==> config.mk <==
export PLATFORM = asap7
export DESIGN_NAME = prog_updown_counter_flat
export DESIGN_NICKNAME = d
export VERILOG_FILES = /design/src/rtl/prog_cnt_pkg.sv /design/src/rtl/prog_updown_counter_if.sv /design/src/rtl/prog_cnt_next.sv /design/src/rtl/prog_updown_counter.sv /design/src/flat_wrapper.sv
export SDC_FILE = /design/constraint.sdc
export NUM_CORES = 1
export LEC_CHECK = 0
export BUFFER_PORTS_ARGS = -buffer_cell BUFx2_ASAP7_75t_R
export CORE_MARGIN = 2
export CORE_UTILIZATION = 50
export CORNER = TC
export CTS_BUF_LIST = BUFx4_ASAP7_75t_R BUFx8_ASAP7_75t_R
export DETAILED_ROUTE_END_ITERATION = 10
export GPL_TIMING_DRIVEN = 0
export PLACE_DENSITY = 0.75
export SLEW_MARGIN = 15
export SYNTH_ARGS = -nofsm -noshare
export SYNTH_HDL_FRONTEND = slang
export SYNTH_SLANG_ARGS = --single-unit
==> constraint.sdc <==
# times in ps, capacitances in fF
create_clock -name clk -period 910 [get_ports clk]
set_clock_uncertainty 20 [all_clocks]
set_input_delay 45.5 -clock clk [delete_from_list [all_inputs] [get_ports clk]]
set_output_delay 45.5 -clock clk [all_outputs]
set_load 1 [all_outputs]
==> src/rtl/prog_cnt_pkg.sv <==
// Shared definitions for the programmable up/down counter: counting modes and
// the priority-decoded command that drives the next-state logic.
package prog_cnt_pkg;

    localparam int CNT_WRAP = 0;
    localparam int CNT_SAT  = 1;

    typedef enum logic [2:0] {
        CMD_HOLD = 3'd0,
        CMD_CLR  = 3'd1,
        CMD_LOAD = 3'd2,
        CMD_UP   = 3'd3,
        CMD_DN   = 3'd4
    } cnt_cmd_t;

    // clr beats load beats a single-direction step; both directions at once is a hold
    function automatic cnt_cmd_t decode_cmd(input logic clr, input logic load,
                                            input logic increase, input logic decrease);
        cnt_cmd_t cmd;
        if (clr)
            cmd = CMD_CLR;
        else if (load)
            cmd = CMD_LOAD;
        else if (increase && !decrease)
            cmd = CMD_UP;
        else if (decrease && !increase)
            cmd = CMD_DN;
        else
            cmd = CMD_HOLD;
        return cmd;
    endfunction

endpackage

==> src/rtl/prog_updown_counter_if.sv <==
// Control/status bundle of the programmable up/down counter. The master side
// issues commands and the terminal value, the slave side reports count and flags.
interface prog_updown_counter_if #(
    parameter int WIDTH = 8
);

    logic             clr;
    logic             load;
    logic [WIDTH-1:0] load_val;
    logic             increase;
    logic             decrease;
    logic [WIDTH-1:0] limit;
    logic [WIDTH-1:0] count;
    logic             tc;
    logic             ovf;
    logic             unf;
    logic             upd_en;

    modport master (
        output clr, load, load_val, increase, decrease, limit,
        input  count, tc, ovf, unf, upd_en
    );

    modport slave (
        input  clr, load, load_val, increase, decrease, limit,
        output count, tc, ovf, unf, upd_en
    );

endinterface

==> src/rtl/prog_cnt_next.sv <==
// Combinational next-state logic for the counter: given the current count, the
// terminal value and the decoded command, produce the next count, the boundary
// event, the sticky-flag set requests and the register-update condition.
module prog_cnt_next
    import prog_cnt_pkg::*;
#(
    parameter int WIDTH    = 8,
    parameter int SAT_MODE = CNT_WRAP
) (
    input  logic [WIDTH-1:0] count,
    input  logic [WIDTH-1:0] limit,
    input  logic [WIDTH-1:0] load_val,
    input  cnt_cmd_t         cmd,
    output logic [WIDTH-1:0] next_count,
    output logic             boundary,
    output logic             set_ovf,
    output logic             set_unf,
    output logic             upd_en
);

    localparam bit SAT = (SAT_MODE == CNT_SAT);

    // Next count and boundary detection; counts above a lowered limit still decrement normally
    always_comb begin
        next_count = count;
        boundary   = 1'b0;
        set_ovf    = 1'b0;
        set_unf    = 1'b0;
        upd_en     = (cmd != CMD_HOLD);
        case (cmd)
            CMD_CLR: begin
                next_count = '0;
            end
            CMD_LOAD: begin
                next_count = (load_val > limit) ? limit : load_val;
            end
            CMD_UP: begin
                if (count < limit) begin
                    next_count = count + WIDTH'(1);
                end else begin
                    boundary   = 1'b1;
                    set_ovf    = 1'b1;
                    next_count = SAT ? limit : '0;
                end
            end
            CMD_DN: begin
                if (count != '0) begin
                    next_count = count - WIDTH'(1);
                end else begin
                    boundary   = 1'b1;
                    set_unf    = 1'b1;
                    next_count = SAT ? '0 : limit;
                end
            end
            default: begin
                next_count = count;
            end
        endcase
    end

endmodule

==> src/rtl/prog_updown_counter.sv <==
// Programmable up/down counter with wrap or saturate behaviour, synchronous
// load/clear, a registered terminal-count pulse and sticky overflow/underflow.
// The count and flag bank only loads when upd_en is high so an ICG can be
// inferred; tc is kept outside that bank because it must fall back to 0 on idle cycles.
module prog_updown_counter
    import prog_cnt_pkg::*;
#(
    parameter int WIDTH     = 8,
    parameter int RESET_VAL = 0,
    parameter int SAT_MODE  = CNT_WRAP
) (
    input logic                  clk,
    input logic                  rst,
    prog_updown_counter_if.slave bus
);

    cnt_cmd_t         cmd;
    logic [WIDTH-1:0] next_count;
    logic             boundary;
    logic             set_ovf;
    logic             set_unf;
    logic             upd_en;

    logic [WIDTH-1:0] count_q;
    logic             tc_q;
    logic             ovf_q;
    logic             unf_q;

    assign cmd = decode_cmd(bus.clr, bus.load, bus.increase, bus.decrease);

    prog_cnt_next #(
        .WIDTH    (WIDTH),
        .SAT_MODE (SAT_MODE)
    ) u_next (
        .count      (count_q),
        .limit      (bus.limit),
        .load_val   (bus.load_val),
        .cmd        (cmd),
        .next_count (next_count),
        .boundary   (boundary),
        .set_ovf    (set_ovf),
        .set_unf    (set_unf),
        .upd_en     (upd_en)
    );

    // Update-gated bank: count and sticky flags change only when a command is pending
    always_ff @(posedge clk or negedge rst) begin
        if (!rst) begin
            count_q <= WIDTH'(RESET_VAL);
            ovf_q   <= 1'b0;
            unf_q   <= 1'b0;
        end else if (upd_en) begin
            count_q <= next_count;
            ovf_q   <= (cmd == CMD_CLR) ? 1'b0 : (ovf_q | set_ovf);
            unf_q   <= (cmd == CMD_CLR) ? 1'b0 : (unf_q | set_unf);
        end
    end

    // Terminal-count pulse: high for exactly the cycle after each boundary event
    always_ff @(posedge clk or negedge rst) begin
        if (!rst)
            tc_q <= 1'b0;
        else
            tc_q <= boundary;
    end

    assign bus.count  = count_q;
    assign bus.tc     = tc_q;
    assign bus.ovf    = ovf_q;
    assign bus.unf    = unf_q;
    assign bus.upd_en = upd_en;

endmodule

==> src/flat_wrapper.sv <==
// flat-port wrapper written by rule: the top's interface ports become plain ports
module prog_updown_counter_flat import prog_cnt_pkg::*;
#(
    parameter int WIDTH     = 8,
    parameter int RESET_VAL = 0,
    parameter int SAT_MODE  = CNT_WRAP
)
  (clk, rst, bus_clr, bus_load, bus_load_val, bus_increase, bus_decrease, bus_limit, bus_count, bus_tc, bus_ovf, bus_unf, bus_upd_en);
  prog_updown_counter_if #(.WIDTH(WIDTH)) bus_i ();
  input logic clk;
  input logic rst;
  input wire logic [$bits(bus_i.clr)-1:0] bus_clr;
  input wire logic [$bits(bus_i.load)-1:0] bus_load;
  input wire logic [$bits(bus_i.load_val)-1:0] bus_load_val;
  input wire logic [$bits(bus_i.increase)-1:0] bus_increase;
  input wire logic [$bits(bus_i.decrease)-1:0] bus_decrease;
  input wire logic [$bits(bus_i.limit)-1:0] bus_limit;
  output wire logic [$bits(bus_i.count)-1:0] bus_count;
  output wire logic [$bits(bus_i.tc)-1:0] bus_tc;
  output wire logic [$bits(bus_i.ovf)-1:0] bus_ovf;
  output wire logic [$bits(bus_i.unf)-1:0] bus_unf;
  output wire logic [$bits(bus_i.upd_en)-1:0] bus_upd_en;
  assign bus_i.clr = bus_clr;
  assign bus_i.load = bus_load;
  assign bus_i.load_val = bus_load_val;
  assign bus_i.increase = bus_increase;
  assign bus_i.decrease = bus_decrease;
  assign bus_i.limit = bus_limit;
  assign bus_count = bus_i.count;
  assign bus_tc = bus_i.tc;
  assign bus_ovf = bus_i.ovf;
  assign bus_unf = bus_i.unf;
  assign bus_upd_en = bus_i.upd_en;
  prog_updown_counter #(.WIDTH(WIDTH), .RESET_VAL(RESET_VAL), .SAT_MODE(SAT_MODE)) u_core (.clk(clk), .rst(rst), .bus(bus_i));
endmodule
Word level (Yosys, flattened, before mapping)
Index checks and enable logic that the tools add are counted.
- add/sub/neg operators: 2
- muxes and demuxes: 15
- bitwise gates (word level): 2
- equal/unequal tests: 4
- reductions and logical operators: 8
- $lt $le $gt $ge: 2
- operator list (operator ; number):
    one-hot mux 8 bit (4 select lines) ; 1
    2-to-1 mux 8 bit ; 3
    2-to-1 mux 3 bit ; 4
    adder 8 x 1 -> 8 bit, second input constant ; 1
    > comparator 8 bit ; 1
    < comparator 8 bit ; 1
    nonzero test 8 bit ; 1
    subtractor 8 x 1 -> 8 bit, second input constant ; 1
    equality test 3 x 2 -> 1 bit, second input constant ; 2
    2-to-1 mux 1 bit ; 6
    nonzero test 4 bit ; 1
    equality test 3 x 1 -> 1 bit, second input constant ; 1
    equality test 3 bit, second input constant ; 1
    nonzero test 3 bit ; 1
    logical AND 1 bit ; 2
    zero test 1 bit ; 2
    OR 1 bit ; 2
    one-hot mux 1 bit (2 select lines) ; 1
    AND reduction 2 bit ; 1
- register bits after elaboration: 11
- bits of input ports: 22
- logic and storage cells: 37

Longest topological paths before layout
Gate-level depths: netlist of the first run.
- word-level depth: 10
- gate-level depth with buffers: 8
- mapped depth without buffers: 7

Modules after synthesis
Synthesis of the first run repeated with hierarchy kept, for this count alone.
- cells, all modules: 209
- area, all modules: 23.605 µm²
- by module, submodules not included (module ; area an instance (µm²) ; cells each ; times used):
    prog_cnt_next ; 15.951 ; 155 ; 1
    prog_updown_counter ; 7.654 ; 54 ; 1

Least setup slack after synthesis of the first run
OpenSTA, ideal clock, no wires.
- path kind: reg2reg
- from: register u_core.count_q[1], in the netlist u_core.bus.count[1]
- to: register u_core.count_q[6], in the netlist u_core.bus.count[6]
- setup slack: 591.5 ps
- required time: 881.4 ps
- cell stages (with the launch flop): 9
- arrival time: 289.9 ps
- library setup time: 8.6 ps
- buffers on the path: 1
- cell sequence: DFFASRHQNx1 -> BUFx6f -> OR3x1 -> OR2x2 -> OR3x1 -> XNOR2x1 -> AO32x1 -> OA21x2 -> AO221x2
- longest elaborated chain between the ends: 3
- elaborated cells between the ends (all ways): 7
- classes of those cells: add/sub: 2; order compare: 1; mux: 3; reduce/logical: 1
- ends and longest elaborated chain (element ; RTL line ; RTL):
    start: declaration ; prog_updown_counter.sv:24 ; logic [WIDTH-1:0] count_q;
    start signal: assignment ; prog_updown_counter.sv:49 ; count_q <= WIDTH'(RESET_VAL);
    start signal: assignment ; prog_updown_counter.sv:53 ; count_q <= next_count;
    subtractor 8 x 1 -> 8 bit (tied with other cells) ; prog_cnt_next.sv:48 ; next_count = count - WIDTH'(1);
    2-to-1 mux 8 bit, on equally long branches ; prog_cnt_next.sv:47, prog_cnt_next.sv:38 ;
    one-hot mux 8 bit (4 select lines) * ; prog_cnt_next.sv:30 ; case (cmd)
Mark *: on every way between the ends. The rest lies on a longest branch, timed or not.
A chain may end at the register's enable or synchronous reset.

Worst setup path in the final report of the first run
- from: register u_core.count_q[0], in the netlist u_core.bus.count[0]
- to: register u_core.count_q[6], in the netlist u_core.bus.count[6]
The elaborated chain is that of the path after synthesis.

==> run_results.csv, run 1 <==
group,metric,value,unit
outcome,outcome,"finished clean",
sta,relSlewSlack,0.803,
global_route,grt_pass1_wl,771,um
synth,yosysSeqAreaShare,0.211,
sta,finalHoldViolCount,0,
sta,worst_pin_slew,63.1,ps
global_route,grt.overflow.total,0,
drt,drt-pass1-iter-count,2,
sta,tns,0,ps
clock_tree,cts_resized,0,
sta,period_share,0.373,
drt,antenna_left,0,
synth,avgSynthCellArea,0.124,um^2
synth,syn_area,19.8,um^2
floorplan,die_x,10.3,um
pwr,power_density,2310,nW/um^2
pwr,finalPower,56.6,uW
floorplan,die_area,106,um^2
pwr,vdd_ir_drop_max,0.716,mV
sta,grt_setup_unrepaired,"no",
synth,synth_cell_types,37,
drt,wirelength,484,um
placement,pre_cts_slack,570,ps
clock_tree,clock_sinks,11,
global_route,grt_pass1_vias,1590,
final_layout,utilization,0.664,
final_layout,drive_above_1_share,0.459,
final_layout,fillers,205,
drt,first_iter_violations,21,
sta,finalMaxSlewViolations,0,
placement,dp_cells,247,
synth,async_flop_share,1.00,
critical_path,critPathLaunchType,"register",
clock_tree,post-cts-setup-buffers,0,
drt,drt-wirelength-per-cell,1.91,um
sta,finalWorstSetupSlack,571,ps
min_path,worstHoldPathType,"in -> reg",
clock_tree,root_buffer,"BUFx4",
global_route,grt_usage,0.0549,
placement,place.gp.congestion,0.501,
critical_path,cp.arrival,363,ps
critical_path,cp.required,934,ps
clock_tree,clk_pin_slew_worst_paths,17,ps
critical_path,crit_fanout,8,
clock_tree,cts_max_path_buffers,2,
floorplan,start_util,0.537,
final_layout,finalNetCount,232,
final_layout,area_growth,23.6,%
placement,dpl.hpwl,400,um
floorplan,io_pins,34,
clock_tree,clock_latency,49,ps
placement,numPortBuffers,33,
final_layout,final_cells,253,
pwr,p_leak,19.3,nW
drt,vias,1696,
clock_tree,numCtsBuffers,3,
synth,synth_seq_cells,11,
global_route,grt_max_degree,12,
critical_path,end_kind,"register",
floorplan,die_y,10.3,um
job,cap_violations,0,
synth,ys.warnings.count,1,
floorplan,fp.coreArea,36.9,um^2
floorplan,placementRows,22,
drt,drc,0,
drt,avgViaCountPerCell,6.70,
synth,synth_ff_type,"DFFASRHQNx1",
sta,setup_viol,0,
sta,clock.fmax,2950,MHz
synth,postSynthCellCount,160,
critical_path,critPathKind,"reg -> reg",
final_layout,diodes,0,
clock_tree,h-tree-depth,1,
sta,period_needed,339,ps
clock_tree,cts_tree,"done",
[per-layer routing]
metal | up-vias | routed length, um | GRT usage
M1 | 656 | - | -
M5 | 0 | 21 | 0.0225
M7 | - | 0 | 0
M3 | 102 | 237 | 0.110
M6 | 0 | 0 | 0
M2 | 917 | 164 | 0.117
M4 | 21 | 60 | 0.0167
[layout by cell type (no fill, tap or decap), types with 5 or more instances in the layout]
cell type	netlist	final
OR3x1	5	5
NAND2x1	7	7
TIEHIx1	1	11
AO221x1	7	7
INVx1	23	23
OA21x2	9	9
BUFx2	2	37
XOR2x2	7	7
OA211x2	8	8
XNOR2x1	5	5
OR2x2	6	6
DFFASRHQNx1	11	11
AO22x1	7	7
AO21x1	17	17
AND3x1	6	6
AND2x2	5	5
[worst max-delay path, cell delays in order (launching register included)]
cell	delay, ps
DFFASRHQNx1	61
BUFx4f	28
OR3x1	38
OR2x2	32
OR3x1	41
XNOR2x1	25
AO32x1	32
OA21x2	18
AO221x2	35
[per-stage QoR]
step	area (um^2)	hold WS, ps
after detailed placement	23.9	31.4
after floorplan	20.2	4.34
after CTS	24.5	4.89
after global placement	23.9	31.0
after global routing	24.5	5.38
final	24.5	4.68
[sequential cells by signal, summed over array words and instances, names as in the netlist]
signal	cells
u_core.bus.count	8
u_core.bus.ovf	1
u_core.bus.tc	1
u_core.bus.unf	1
[worst paths after layout]
check                                          from             endpoint  slack, ps  cells after the start
max in group asynchronous                       rst  u_core.bus.count[5]        848                      3
worst min register to register       u_core.bus.ovf       u_core.bus.ovf         51                      2
worst max register to register  u_core.bus.count[0]  u_core.bus.count[6]        571                      8
worst max-delay path            u_core.bus.count[0]  u_core.bus.count[6]        571                      8
worst min-delay path                bus_load_val[4]  u_core.bus.count[4]          5                      2
min in group asynchronous                       rst       u_core.bus.unf          7                      3
[cell usage after synthesis, types with 2 or more instances]
master	number	area share
OA22x2	2	0.015
AO22x1	7	0.046
OR3x1	5	0.022
AND2x2	5	0.022
AOI21x1	2	0.012
XOR2x2	7	0.057
AND3x1	6	0.027
NOR2x1	3	0.013
AO221x1	7	0.052
AO21x1	17	0.075
INVx1	23	0.051
BUFx6f	2	0.015
OA211x2	8	0.047
OA21x2	9	0.046
OR2x2	6	0.027
BUFx2	2	0.0074
BUFx4f	2	0.012
AND4x1	4	0.021
DFFASRHQNx1	11	0.21
NOR3x1	2	0.016
XNOR2x2	4	0.032
XNOR2x1	5	0.044
NAND2x1	7	0.031
[kinds of logic after synthesis]
logic type	count (synthesis)	synth area share
adder cells (fa/ha/maj)	1	0.00663
flip-flops	11	0.211
AO/OA/AOI/OAI	58	0.345
XOR/XNOR	16	0.133
other	1	0.00221
AND/OR/NAND/NOR	43	0.215
buffers and inverters	30	0.0876
[cell type report]
class	instances	area, um^2	area share
Timing Repair Buffer	35	2.55	0.104
Tap cell	44	1.28	0.0524
Clock buffer	4	0.408	0.0167
Sequential cell	11	4.17	0.170
Tie cell	11	0.481	0.0197
Inverter	24	1.06	0.0435
Multi-Input combinational cell	118	13.9	0.566
Buffer	6	0.671	0.0274
[what timing repair did]
| item | 4_1_cts | 5_1_grt |
|---|---|---|
| hold buffers | 2 | 0 |
| setup endpoints to repair | 0 | 0 |
| hold endpoints to repair | 11 | 0 |
[power by group]
group	total (mW)	internal [mW]	leakage [nW]	switching [mW]
sequential	0.0122	0.0112	1.67	0.00102
combinational	0.0310	0.0161	17.2	0.0148
clock	0.0133	0.00786	0.477	0.00549
total	0.0566	0.0352	19.3	0.0214
Note: power is estimated with default switching activity, not from simulation.
==> run 2: changes to the inputs <==
Settings changed: PLACE_DENSITY 0.75 to 0.78.
Clock period 910 ps to 270 ps, I/O delays scaled along.
==> run 2 against run 1 <==
Compared with the run above: the run now ends with hold timing, setup timing unresolved; clock power grew to 3.4 times the previous value; global-route usage is 0.58 points higher; flip-flop and latch count stayed put; combinational power grew to 3.9 times the previous value; via count is 15% higher; first-iteration DRC count is 100% higher; core utilization is 8.0 points higher; total power grew to 3.7 times the previous value; sequential power grew to 3.4 times the previous value; sequential share of layout area is 1.8 points lower; critical path type unchanged; critical endpoint unchanged.
==> run_results.csv, run 2 (synthesized netlist as in run 1, its figures left out) <==
group,metric,value,unit
final_layout,final_common_cell,"BUFx2",
final_layout,seq_area,4.17,um^2
min_path,worstHoldPathType,"in -> reg",
floorplan,die_y,10.3,um
final_layout,diodes,0,
floorplan,start_util,0.537,
sta,tns,-417,ps
floorplan,die_x,10.3,um
clock_tree,root_buffer,"BUFx4",
final_layout,finalNetCount,268,
clock_tree,clock_sinks,11,
sta,clock.fmax,3110,MHz
drt,antenna_left,0,
placement,place.gp.congestion,0.502,
drt,first_iter_violations,42,
sta,relSlewSlack,0.804,
global_route,grt_pass1_vias,1762,
global_route,grt_pass1_wl,856,um
critical_path,crit_fanout,7,
drt,wirelength,528,um
clock_tree,cts_tree,"done",
drt,avgViaCountPerCell,6.73,
outcome,failed_checks,"hold timing, setup timing",
sta,period_needed,322,ps
critical_path,cp.arrival,346,ps
floorplan,fp.coreArea,36.9,um^2
drt,drt-wirelength-per-cell,1.83,um
critical_path,critPathLaunchType,"register",
final_layout,drive_above_1_share,0.543,
final_layout,largest_reg_flops,8,
final_layout,finalInstanceArea,27.4,um^2
sta,setup_viol,10,
drt,drc,0,
sta,grt_setup_unrepaired,"yes",
final_layout,multi_input_area,14.0,um^2
sta,finalWorstSetupSlack,-52.0,ps
final_layout,final_cell_mix,"BUFx2 (61), INVx1 (23), AO21x1 (17)",
final_layout,final_cells,289,
placement,post_dp_cell_area,24.1,um^2
clock_tree,cts_max_path_buffers,2,
placement,numPortBuffers,33,
clock_tree,clock_latency,49,ps
sta,worst_pin_slew,62.7,ps
global_route,grt.overflow.total,0,
outcome,outcome,"finished with violations",
placement,dpl.hpwl,394,um
floorplan,io_pins,34,
sta,holdWs,-19.6,ps
clock_tree,hold_buffers,26,
pwr,p_leak,23.1,nW
drt,drt-pass1-iter-count,2,
placement,dp_cells,247,
final_layout,area_growth,38.5,%
clock_tree,clk_pin_slew_worst_paths,17,ps
drt,vias,1944,
final_layout,fillers,192,
global_route,grt_usage,0.0608,
pwr,power_density,7580,nW/um^2
sta,finalHoldViolCount,1,
placement,pre_cts_slack,-58.6,ps
pwr,vdd_ir_drop_max,2.60,mV
job,cap_violations,0,
floorplan,placementRows,22,
critical_path,cp.required,294,ps
sta,period_share,1.19,
floorplan,die_area,106,um^2
critical_path,critPathKind,"reg -> reg",
clock_tree,h-tree-depth,1,
sta,finalMaxSlewViolations,0,
clock_tree,numCtsBuffers,3,
critical_path,end_kind,"register",
global_route,grt_max_degree,12,
run 2: routing by layer:
| metal | GRT usage | up-vias | wire length [um] |
|---|---|---|---|
| M1 | - | 727 | - |
| M5 | 0.0248 | 0 | 24 |
| M7 | 0 | - | 0 |
| M4 | 0.0167 | 20 | 75 |
| M3 | 0.122 | 167 | 262 |
| M6 | 0 | 0 | 0 |
| M2 | 0.130 | 1030 | 166 |
run 2: metrics by stage:
step	hold slack (ps)	util	total power, mW
after floorplan	-27.7	-	0.124
after global placement	-1.55	0.652	0.146
after detailed placement	-1.27	0.652	0.148
after CTS	-19.4	0.741	0.204
after global routing	-20.0	0.743	0.215
final	-19.6	0.743	0.208
run 2: final timing paths:
path / slack [ps] / cells past startpoint / start / endpoint
worst max-delay path: -52 / 8 / u_core.bus.count[0] / u_core.bus.count[6]
worst min-delay path: -20 / 2 / bus_load_val[6] / u_core.bus.count[6]
worst max register to register: -52 / 8 / u_core.bus.count[0] / u_core.bus.count[6]
worst min register to register: 50 / 2 / u_core.bus.ovf / u_core.bus.ovf
max in group asynchronous: 207 / 5 / rst / u_core.bus.count[6]
min in group asynchronous: 6 / 5 / rst / u_core.bus.unf
run 2: where the power goes:
| group | switching (mW) | internal [mW] | leakage (nW) |
|---|---|---|---|
| Clock | 0.0182 | 0.0265 | 0.477 |
| Sequential | 0.00345 | 0.0378 | 1.67 |
| Combinational | 0.0552 | 0.0668 | 21.0 |
run 2: area by class of cell:
| cell class | instances | area share |
|---|---|---|
| inverter | 24 | 0.0388 |
| tap | 44 | 0.0468 |
| multi-input combinational | 118 | 0.509 |
| sequential | 11 | 0.152 |
| tie | 11 | 0.0175 |
| timing repair buffer | 71 | 0.195 |
| buffer | 6 | 0.0255 |
| clock buffer | 4 | 0.0149 |
run 2: worst max-delay path, cell delays in order, from the launching register on:
cell,delay (ps)
DFFASRHQNx1,61
BUFx6f,25
AO22x2,25
AO22x1,25
AO222x2,41
AO21x2,34
AO32x1,31
OA21x2,18
AO221x2,35
run 2: what timing repair did:
| item | CTS | global route |
|---|---|---|
| setup endpoints to repair | 10 | 10 |
| pin swaps | 9 | 1 |
| setup buffers | 11 | 1 |
| gates resized for setup | 0 | 1 |
| endpoints found under the hold margin | 22 | 1 |
==> run 3: changes to the inputs <==
Settings changed: SETUP_SLACK_MARGIN from default to 15.0.
==> run 3 against run 2 <==
Compared with the run above: the flow still finishes with violations (hold timing, setup timing); clock-buffer cell count unchanged; combinational power increased by 4%; hold slack got worse by 0.26 ps; non-clock buffer count is 1 higher; critical path depth unchanged.
==> run_results.csv, run 3 (synthesized netlist as in run 1, its figures left out) <==
group,metric,value,unit
outcome,outcome,"finished with violations",
outcome,failed_checks,"hold timing, setup timing",
sta,relSlewSlack,0.788,
sta,finalMaxSlewViolations,0,
sta,clock.fmax,3100,MHz
critical_path,critPathKind,"reg -> reg",
final_layout,area_growth,39.5,%
critical_path,crit_path_max_incr_delay,61,ps
pwr,finalPower,213,uW
sta,worst_pin_slew,67.9,ps
final_layout,drive_above_1_share,0.545,
floorplan,die_x,10.3,um
critical_path,crit_chain,"BUFx6f, AO22x2, AO22x1, AO222x2, AO21x2, AO32x1, OA21x2, AO221x2",
floorplan,start_util,0.537,
clock_tree,clock_latency,48,ps
drt,avgViaCountPerCell,6.74,
sta,finalHoldViolCount,1,
drt,drt-wirelength-per-cell,1.84,um
clock_tree,cts_max_path_buffers,2,
global_route,grt_usage,0.0599,
clock_tree,numCtsBuffers,3,
critical_path,crit_buf_inv,1,
drt,antenna_left,0,
floorplan,fp.coreArea,36.9,um^2
min_path,worstHoldPathType,"in -> reg",
sta,grt_setup_unrepaired,"yes",
critical_path,critPathLaunchType,"register",
final_layout,diodes,0,
pwr,p_leak,23.5,nW
floorplan,placementRows,22,
clock_tree,clock_sinks,11,
sta,period_needed,322,ps
floorplan,die_y,10.3,um
placement,numPortBuffers,33,
sta,tns,-426,ps
drt,wirelength,534,um
job,cap_violations,0,
pwr,power_density,7710,nW/um^2
global_route,grt_max_degree,12,
drt,vias,1955,
final_layout,utilization,0.749,
clock_tree,hold_buffers,26,
global_route,grt_pass1_vias,1760,
global_route,grt_pass1_wl,843,um
placement,place.gp.congestion,0.502,
clock_tree,cts_tree,"done",
floorplan,die_area,106,um^2
clock_tree,root_buffer,"BUFx4",
critical_path,end_kind,"register",
clock_tree,clk_pin_slew_worst_paths,17,ps
final_layout,fillers,190,
drt,first_iter_violations,39,
clock_tree,h-tree-depth,1,
drt,drc,0,
final_layout,largest_reg_flops,8,
critical_path,crit_fanout,7,
critical_path,cp.arrival,346,ps
floorplan,io_pins,34,
placement,dpl.hpwl,394,um
sta,holdWs,-19.9,ps
sta,period_share,1.19,
sta,setup_viol,11,
global_route,grt.overflow.total,0,
pwr,vdd_ir_drop_max,2.73,mV
final_layout,finalNetCount,269,
final_layout,final_common_cell,"BUFx2",
critical_path,cpMaxStageDelayCell,"DFFASRHQNx1",
sta,finalWorstSetupSlack,-52.4,ps
critical_path,cp.required,294,ps
final_layout,final_cell_mix,"BUFx2 (61), INVx1 (23), AO21x1 (17)",
drt,drt-pass1-iter-count,4,
critical_path,cpLargestDelayFamily,"compound AO/OA/AOI/OAI gates",
## run 3: cell count changes in the layout (fill, tap and decap cells not counted), sizes merged
cell / before / now
BUF: 81 / 82
## run 3: cell type report
type	count	area, um^2	area share
Buffer	6	0.700	0.0253
Multi-Input combinational cell	118	14.0	0.506
Sequential cell	11	4.17	0.151
Timing Repair Buffer	72	5.55	0.201
Clock buffer	4	0.408	0.0148
Tap cell	44	1.28	0.0464
Tie cell	11	0.481	0.0174
Inverter	24	1.06	0.0385
## run 3: path summary, 6_finish.rpt
path,slack [ps],startpoint,cells past startpoint,to
setup reg to reg,-52,u_core.bus.count[0],8,u_core.bus.count[6]
hold / removal,-20,bus_load_val[6],2,u_core.bus.count[6]
max in group asynchronous,207,rst,5,u_core.bus.count[5]
min in group asynchronous,6,rst,5,u_core.bus.unf
setup / recovery,-52,u_core.bus.count[0],8,u_core.bus.count[6]
hold reg to reg,51,u_core.bus.ovf,2,u_core.bus.ovf
## run 3: where the power goes
part | internal (mW) | switching [mW] | total (mW) | leakage (nW)
registers | 0.0378 | 0.00346 | 0.0412 | 1.67
clock network | 0.0265 | 0.0180 | 0.0444 | 0.477
logic | 0.0707 | 0.0567 | 0.127 | 21.3
## run 3: per-layer routing
metal / vias to the layer above / routed length [um] / GRT usage
M5: 0 / 24 / 0.0248
M3: 159 / 265 / 0.121
M1: 729 / - / -
M4: 24 / 73 / 0.0175
M7: - / 0 / 0
M6: 0 / 0 / 0
M2: 1043 / 169 / 0.127
## run 3: timing repair
action	in CTS	in global routing
pin swaps	11	2
setup endpoints to repair	11	11
resized for setup	0	3
setup buffers	11	2
endpoints found under the hold margin	22	1
## run 3: per-stage QoR
step                      cell area, um^2  cells  setup WS (ps)
after floorplan                      20.4    170          -45.5
after global placement               24.1    247          -56.7
after detailed placement             24.1    247          -58.6
after CTS                            27.3    288          -50.5
after global routing                 27.6    290          -57.9
final                                27.6    290          -52.4
## run 3: worst register-to-register path, stage by stage, from the launching register on
cell,delay (ps)
DFFASRHQNx1,61
BUFx6f,25
AO22x2,26
AO22x1,25
AO222x2,42
AO21x2,34
AO32x1,32
OA21x2,18
AO221x2,35
